`src/rtl/matriz_pkg.sv`:
```
// Shared constants, opcodes and element helpers for the 5x5 matrix ALU.
// Elements are packed row-major: element k = r*ORDEM+c at bits [LARGURA*k +: LARGURA].
package matriz_pkg;

    localparam int ORDEM    = 5;
    localparam int LARGURA  = 9;
    localparam int NUM_ELEM = ORDEM * ORDEM;
    localparam int ACC_LARG = 21;
    localparam int MAT_LARG = NUM_ELEM * LARGURA;
    localparam int IDX_LARG = 5;
    localparam int CNT_LARG = 3;

    localparam logic [2:0] OP_SOMA     = 3'b000;
    localparam logic [2:0] OP_SUB      = 3'b001;
    localparam logic [2:0] OP_MULT     = 3'b010;
    localparam logic [2:0] OP_ESCALAR  = 3'b011;
    localparam logic [2:0] OP_TRANSP   = 3'b100;
    localparam logic [2:0] OP_OPOSTA   = 3'b101;

    localparam logic signed [ACC_LARG-1:0] SAT_MAX = 21'sd255;
    localparam logic signed [ACC_LARG-1:0] SAT_MIN = -21'sd256;

    typedef enum logic [1:0] {
        OCIOSO = 2'd0,
        EXEC   = 2'd1,
        FIM    = 2'd2
    } estado_t;

    function automatic logic [IDX_LARG-1:0] pos(input logic [CNT_LARG-1:0] lin,
                                                input logic [CNT_LARG-1:0] col);
        return IDX_LARG'(int'(lin) * ORDEM + int'(col));
    endfunction

    function automatic logic signed [LARGURA-1:0] elem(input logic [MAT_LARG-1:0] m,
                                                       input logic [IDX_LARG-1:0] idx);
        return m[int'(idx)*LARGURA +: LARGURA];
    endfunction

endpackage

```
`src/rtl/mac_saturado.sv`:
```
// 21-bit accumulator whose combinational output is sat(acc + termo) to 9 bits.
// With clr held the unit degenerates to a plain saturator for element-wise ops.
module mac_saturado
    import matriz_pkg::*;
(
    input  logic                       clk_i,
    input  logic                       rst_i,
    input  logic                       clr_i,
    input  logic                       acc_en_i,
    input  logic signed [ACC_LARG-1:0] termo_i,
    output logic signed [LARGURA-1:0]  valor_o,
    output logic                       sat_o
);

    logic signed [ACC_LARG-1:0] acc_q;
    logic signed [ACC_LARG-1:0] acc_d;
    logic signed [ACC_LARG-1:0] soma;

    always_comb begin
        soma  = acc_q + termo_i;
        acc_d = acc_q;
        if (clr_i)
            acc_d = '0;
        else if (acc_en_i)
            acc_d = soma;
    end

    always_ff @(posedge clk_i) begin
        if (rst_i)
            acc_q <= '0;
        else
            acc_q <= acc_d;
    end

    always_comb begin
        sat_o   = 1'b0;
        valor_o = soma[LARGURA-1:0];
        if (soma > SAT_MAX) begin
            sat_o   = 1'b1;
            valor_o = SAT_MAX[LARGURA-1:0];
        end else if (soma < SAT_MIN) begin
            sat_o   = 1'b1;
            valor_o = SAT_MIN[LARGURA-1:0];
        end
    end

endmodule

```
`src/rtl/ula_matriz.sv`:
```
// Sequential 5x5 matrix ALU: one element (or one MAC step) per cycle, start/pronto handshake.
// Results and the sticky overflow are published together in FIM.
module ula_matriz #(
    parameter int ORDEM   = 5,
    parameter int LARGURA = 9
) (
    input  logic                             clk,
    input  logic                             reset,
    input  logic                             start,
    input  logic [2:0]                       opcode,
    input  logic [LARGURA-1:0]               escalar,
    input  logic [ORDEM*ORDEM*LARGURA-1:0]   matriz1,
    input  logic [ORDEM*ORDEM*LARGURA-1:0]   matriz2,
    output logic [ORDEM*ORDEM*LARGURA-1:0]   matriz_resultante,
    output logic                             pronto,
    output logic                             ocupado,
    output logic                             overflow
);
    import matriz_pkg::*;

    estado_t                    estado_q;
    logic [MAT_LARG-1:0]        a_q, b_q, res_q, saida_q;
    logic [2:0]                 op_q;
    logic signed [LARGURA-1:0]  esc_q;
    logic [IDX_LARG-1:0]        k_q;
    logic [CNT_LARG-1:0]        lin_q, col_q, j_q;
    logic [CNT_LARG-1:0]        lin_d, col_d;
    logic                       ovf_q, pronto_q, ocupado_q, overflow_q;

    logic signed [LARGURA-1:0]  a_el, b_el, a_tr, mul_a, mul_b;
    logic signed [17:0]         prod;
    logic signed [9:0]          soma10, dif10, neg10;
    logic signed [ACC_LARG-1:0] termo;
    logic signed [LARGURA-1:0]  mac_valor;
    logic                       mac_sat, mac_en, mac_clr, ultimo_j, ultimo_k;

    // One shared multiplier: MAC operands for the product, A[k]*escalar otherwise.
    always_comb begin
        a_el   = elem(a_q, pos(lin_q, col_q));
        b_el   = elem(b_q, pos(lin_q, col_q));
        a_tr   = elem(a_q, pos(col_q, lin_q));
        mul_a  = (op_q == OP_MULT) ? elem(a_q, pos(lin_q, j_q)) : a_el;
        mul_b  = (op_q == OP_MULT) ? elem(b_q, pos(j_q, col_q)) : esc_q;
        prod   = mul_a * mul_b;
        soma10 = {a_el[LARGURA-1], a_el} + {b_el[LARGURA-1], b_el};
        dif10  = {a_el[LARGURA-1], a_el} - {b_el[LARGURA-1], b_el};
        neg10  = 10'sd0 - {a_el[LARGURA-1], a_el};
        case (op_q)
            OP_SOMA:    termo = ACC_LARG'(soma10);
            OP_SUB:     termo = ACC_LARG'(dif10);
            OP_MULT:    termo = ACC_LARG'(prod);
            OP_ESCALAR: termo = ACC_LARG'(prod);
            OP_TRANSP:  termo = ACC_LARG'(a_tr);
            OP_OPOSTA:  termo = ACC_LARG'(neg10);
            default:    termo = '0;
        endcase
    end

    always_comb begin
        mac_en   = (estado_q == EXEC) && (op_q == OP_MULT);
        ultimo_j = (op_q != OP_MULT) || (j_q == CNT_LARG'(ORDEM - 1));
        ultimo_k = (k_q == IDX_LARG'(NUM_ELEM - 1));
        mac_clr  = !mac_en || ultimo_j;
        if (col_q == CNT_LARG'(ORDEM - 1)) begin
            col_d = '0;
            lin_d = lin_q + 1'b1;
        end else begin
            col_d = col_q + 1'b1;
            lin_d = lin_q;
        end
    end

    mac_saturado u_mac (
        .clk_i    (clk),
        .rst_i    (reset),
        .clr_i    (mac_clr),
        .acc_en_i (mac_en),
        .termo_i  (termo),
        .valor_o  (mac_valor),
        .sat_o    (mac_sat)
    );

    always_ff @(posedge clk) begin
        if (reset) begin
            estado_q   <= OCIOSO;
            a_q        <= '0;
            b_q        <= '0;
            res_q      <= '0;
            saida_q    <= '0;
            op_q       <= '0;
            esc_q      <= '0;
            k_q        <= '0;
            lin_q      <= '0;
            col_q      <= '0;
            j_q        <= '0;
            ovf_q      <= 1'b0;
            pronto_q   <= 1'b0;
            ocupado_q  <= 1'b0;
            overflow_q <= 1'b0;
        end else begin
            pronto_q <= 1'b0;
            case (estado_q)
                OCIOSO: begin
                    if (start) begin
                        a_q        <= matriz1;
                        b_q        <= matriz2;
                        op_q       <= opcode;
                        esc_q      <= escalar;
                        k_q        <= '0;
                        lin_q      <= '0;
                        col_q      <= '0;
                        j_q        <= '0;
                        ovf_q      <= 1'b0;
                        overflow_q <= 1'b0;
                        ocupado_q  <= 1'b1;
                        estado_q   <= EXEC;
                    end
                end
                EXEC: begin
                    if (!ultimo_j) begin
                        j_q <= j_q + 1'b1;
                    end else begin
                        res_q[int'(k_q)*LARGURA +: LARGURA] <= mac_valor;
                        ovf_q <= ovf_q | mac_sat;
                        j_q   <= '0;
                        k_q   <= k_q + 1'b1;
                        lin_q <= lin_d;
                        col_q <= col_d;
                        if (ultimo_k)
                            estado_q <= FIM;
                    end
                end
                FIM: begin
                    saida_q    <= res_q;
                    overflow_q <= ovf_q;
                    pronto_q   <= 1'b1;
                    ocupado_q  <= 1'b0;
                    estado_q   <= OCIOSO;
                end
                default: estado_q <= OCIOSO;
            endcase
        end
    end

    assign matriz_resultante = saida_q;
    assign pronto            = pronto_q;
    assign ocupado           = ocupado_q;
    assign overflow          = overflow_q;

endmodule
```
`config.mk`:
```
export PLATFORM = asap7
export DESIGN_NAME = ula_matriz
export DESIGN_NICKNAME = d
export VERILOG_FILES = /design/src/rtl/matriz_pkg.sv /design/src/rtl/mac_saturado.sv /design/src/rtl/ula_matriz.sv
export SDC_FILE = /design/constraint.sdc
export NUM_CORES = 2
export LEC_CHECK = 0
export BUFFER_PORTS_ARGS = -buffer_cell BUFx2_ASAP7_75t_R
export CAP_MARGIN = 20
export CORE_ASPECT_RATIO = 1.5
export CORE_UTILIZATION = 28
export CORNER = TC
export CTS_BUF_LIST = BUFx8_ASAP7_75t_R
export CTS_CLUSTER_DIAMETER = 10
export CTS_CLUSTER_SIZE = 12
export DETAILED_ROUTE_END_ITERATION = 12
export PLACE_DENSITY = 0.56
export SYNTH_ARGS = -nofsm -noshare
export SYNTH_HDL_FRONTEND = slang
export SYNTH_SLANG_ARGS = --single-unit
```
`constraint.sdc`:
```
# times in ps, capacitances in fF
create_clock -name clk -period 1454 [get_ports clk]
set_input_delay 218.1 -clock clk [delete_from_list [all_inputs] [get_ports clk]]
set_output_delay 218.1 -clock clk [all_outputs]
set_load 2 [all_outputs]
```
==> summary by stage <==
Die
The I/O pin total is between 600 and 700. The vertical die dimension is between 60 and 70 um. The core region is roughly 0.0028 mm^2. The initial utilization of the core area, before any placement, comes to between 20% and 30%. The die is 45.2 um wide. The die covers 0.00301 mm^2. The number of rows created at floorplan is 239.

Power
In this run switching power makes up around a third of total power. The overall power of the completed layout is 2.45 mW. The clock network burns about a fifth of the power. Internal power comes to approximately 1.6 mW. The standby leakage power is between 800 and 900 nW. The switching power summed over all nets is ~830 uW. The share of total power dissipated in sequential elements is between 30% and 40%.

Combinational logic is responsible for ~43% of the overall power. The power per unit of standard cell area is between 2000 and 3000 mW/mm^2. The worst voltage drop across the vdd grid is around 1.5 mV.

Place
The number of placed instances, taps included is 7,359. The number of input and output port buffers inserted is approximately 690. Routability-driven placement finished with a final weighted congestion of ~0.6. The HPWL after detailed placement is between 15 and 20 mm. The placed instances occupy a cell area of roughly 850 um^2.

STA
The timing-limited maximum frequency is between 600 and 700 MHz. Clock skew on the completed layout was measured at 13.1 ps. Counting I/O delays and the setup requirement, the final critical path takes 1495 ps. The final hold slack is roughly 60 ps.

Setup violations remaining at the end of the flow were counted as roughly 200. The worst pin sits at a relative slew slack of 1.53%. The final worst slack is -40.7 ps. The worst path uses 103% of the clock period. The actual transition at the worst max-transition pin is ~320 ps. The number of pins exceeding their max-slew limit in the final report is 0. In the final timing run, aggregate negative setup slack is -5157 ps. Setup repair after global routing could not meet its margin everywhere. The number of hold violations in the final report came to 0.

Layout
In the final layout, the share of cells above drive strength 1 is a little under half. The area growth from synthesis to layout is 11.8%. After the flow finishes, the layout carries non-filler instances totaling around 7,500. The antenna diode count is 0. Summing all non-filler instances in the final layout gives an area of 874 um^2. The final layout contains 7,448 nets.

Synthesis
The post-synthesis cell type count is between 40 and 50. In this run, synthesis produced a sequential element count of about 950. In this run the cell area of the synthesized design comes to between 700 and 800 um^2. The post-synthesis net count is approximately 6,800. After synthesis, the share of flip-flops with an asynchronous set or reset is 0%. The average footprint of a synthesized cell is roughly 0.13 um^2.

Summing the sequential cell areas from Yosys gives between 30 and 40% of the chip area. Counting every instance in the synthesized netlist gives 6,230. The biggest area contributor in the post-synthesis netlist is DFFHQNx1_ASAP7_75t_R.

The top cell type by area accounts for between 30% and 40% of the synthesized area. The number of warnings reported in the yosys synthesis log is 1. The top flip-flop cell by instance count after synthesis is DFFHQNx1_ASAP7_75t_R. Sorting the synthesized cells by area gives the leading types as DFFHQNx1_ASAP7_75t_R 36%, OA211x2_ASAP7_75t_R 17%, NAND2x1_ASAP7_75t_R 12%.

Clock tree
The TritonCTS clock tree is built. The clock net in this run drives a total of ~950 sinks. The CTS root buffer is BUFx8_ASAP7_75t_R.

After clock tree synthesis, the clock-pin slew on the worst setup and hold paths is 17 ps. The H-tree was split into 3 levels. The clock passes through at most 3 buffers. Clock tree synthesis inserted a total of 93 buffers. After clock tree synthesis, the flow added hold-fix buffers numbering 0.

For the worst-skew pair, the clock arrives at the later sink with an insertion delay of 111 ps.

Route
The DRC marker count from the first detailed-route iteration is roughly 1,900. The remaining design rule violation count is 0. Dividing the detail-routed wire length by the instance count gives between 3 and 4 um. For this run, the detailed router's first-pass iteration total came to 6. Summing over every cut layer, the via total after detailed routing is between 60,000 and 70,000. The count of antenna-violating nets left after detailed routing is 0. The average via count per standard cell is roughly 8.1.

Wires add up to roughly 25 mm.

Setup path
At the worst endpoint, the required time is roughly 1500 ps. The sort of element at the end of the critical path is a flop. The critical path start-end classification is reg2reg.

Among the stages of the critical path, the cell type that occurs most often is FAx1_ASAP7_75t_R. The worst setup path is launched from a flop. The largest stage delay on the critical path is between 70 and 80 ps. The maximum fanout count along the critical path is between 70 and 80. Among all stages on the critical path, the largest delay is contributed by BUFx6f_ASAP7_75t_R. Data arrives at the worst endpoint at 1590 ps.

Flow run
The number of maximum-capacitance constraint violations is 0.

GRT
The number of global-route vias before repair came to 53,539. The global route total overflow is 0. The maximum number of pins on one net before global-route repair is about 190. The first global-routing pass estimated between 30 and 40 mm of wire. Global routing used about a tenth of the available tracks across all layers.

Worst hold path
The path class of the tightest hold or removal check is reg2reg.

Outcome
The flow ran to the end, but the final reports show violations. The final reports fail on setup timing.
## layout by cell type, fill, tap and decap left out, types with 43 or more instances in the layout
cell type / Yosys / final
DFFHQNx1_ASAP7_75t_R: 953 / 952
OR3x1_ASAP7_75t_R: 246 / 246
OAI21x1_ASAP7_75t_R: 67 / 67
BUFx2_ASAP7_75t_R: 543 / 693
AND2x2_ASAP7_75t_R: 373 / 369
AND3x1_ASAP7_75t_R: 89 / 88
OA211x2_ASAP7_75t_R: 1124 / 1124
OR2x2_ASAP7_75t_R: 64 / 64
BUFx8_ASAP7_75t_R: 0 / 96
NOR2x1_ASAP7_75t_R: 102 / 99
XNOR2x2_ASAP7_75t_R: 88 / 88
AO221x1_ASAP7_75t_R: 43 / 43
OA21x2_ASAP7_75t_R: 123 / 123
AO21x1_ASAP7_75t_R: 297 / 296
INVx1_ASAP7_75t_R: 581 / 583
NAND2x1_ASAP7_75t_R: 1061 / 1060
FAx1_ASAP7_75t_R: 83 / 83
BUFx3_ASAP7_75t_R: 8 / 344
BUFx6f_ASAP7_75t_R: 19 / 93
## kinds of logic after synthesis
logic type / after synthesis / synth area share, %
AND/OR/NAND/NOR: 2053 / 23.4
AO/OA/AOI/OAI: 1849 / 27.3
buffers and inverters: 1153 / 8.77
flip-flops: 953 / 35.5
XOR/XNOR: 120 / 2.46
adder cells (fa/ha/maj): 102 / 2.48
## state kept, by name, summed over array words and instances (netlist names)
register,flops
res_q,225
b_q,225
lin_q,3
ocupado,1
overflow,1
ovf_q,1
op_q,3
pronto,1
j_q,3
col_q,3
matriz_resultante,225
estado_q,2
esc_q,9
k_q,5
a_q,225
u_mac.acc_q,21
## synth_stat cells, drive strengths merged, types with 30 or more instances
cell type,number
AND2,373
AND3,89
AND5,39
AO21,297
AO221,44
AO32,51
AOI21,36
BUF,570
DFFHQN,953
FA,83
INV,583
NAND2,1061
NOR2,102
OA21,123
OA211,1124
OAI21,67
OR2,64
OR3,246
OR4,30
XNOR2,89
XOR2,31
## metal layers
layer  track usage, %  vias up  routed length [um]
M1                  -    22695                   -
M2               20.8    33941                9260
M3               20.0     3802               12500
M4               2.85      600                2330
M5               2.74        4                1110
M6                  0        4                   0
M7             0.0797        -                  24
## area by class of cell
class	count	area [um^2]
clock buffers	96	16.8
repair buffers	1145	97.1
fillers	12817	1910
well taps	598	17.4
multi-input cells	4124	436
inverters	583	25.8
flip-flops and latches	953	278
clock inverters	25	2.68
## critical path, delay by kind of cell, from the launching register on
kind                     cells  cell delay (ps)
AO/OA/AOI/OAI               18              543
buffers and inverters        9              275
adder cells (fa/ha/maj)      7              273
AND/OR/NAND/NOR              6              191
flip-flops                   1               57
XOR/XNOR                     1               38
## metrics by stage
| step | utilization, % | setup slack (ps) |
|---|---|---|
| 2_1_floorplan | - | -104 |
| 3_3_place_gp | 30.5 | -62.9 |
| 3_5_place_dp | 30.5 | -68.3 |
| 4_1_cts | 31.4 | -23.9 |
| 5_1_grt | 31.4 | -76.2 |
| 6_report | 31.4 | -40.7 |
## power by group through the flow
stage	Clock, mW	Combinational [mW]	Sequential (mW)
after detailed placement	0	1.00	0.920
final	0.499	1.05	0.894
after CTS	0.507	1.03	0.894
after global placement	0	0.999	0.920
after floorplan	0	0.801	0.902
after global routing	0.532	1.10	0.895
## worst paths after layout
path | startpoint | endpoint | slack [ps] | cells after the start
min reg2reg | ocupado | ocupado | 60 | 1
max reg2reg | lin_q[0] | res_q[217] | -41 | 41
max | lin_q[0] | res_q[217] | -41 | 41
min | ocupado | ocupado | 60 | 1
## timing repair
item / CTS / global route
endpoints found under the hold margin: 0 / 0
setup endpoints to repair: 225 / 225
gates resized for setup: 33 / 14
setup buffers: 28 / 9
pin swaps: 37 / 9
gates cloned: 3 / 4
Power figures use the tool's default switching activity.
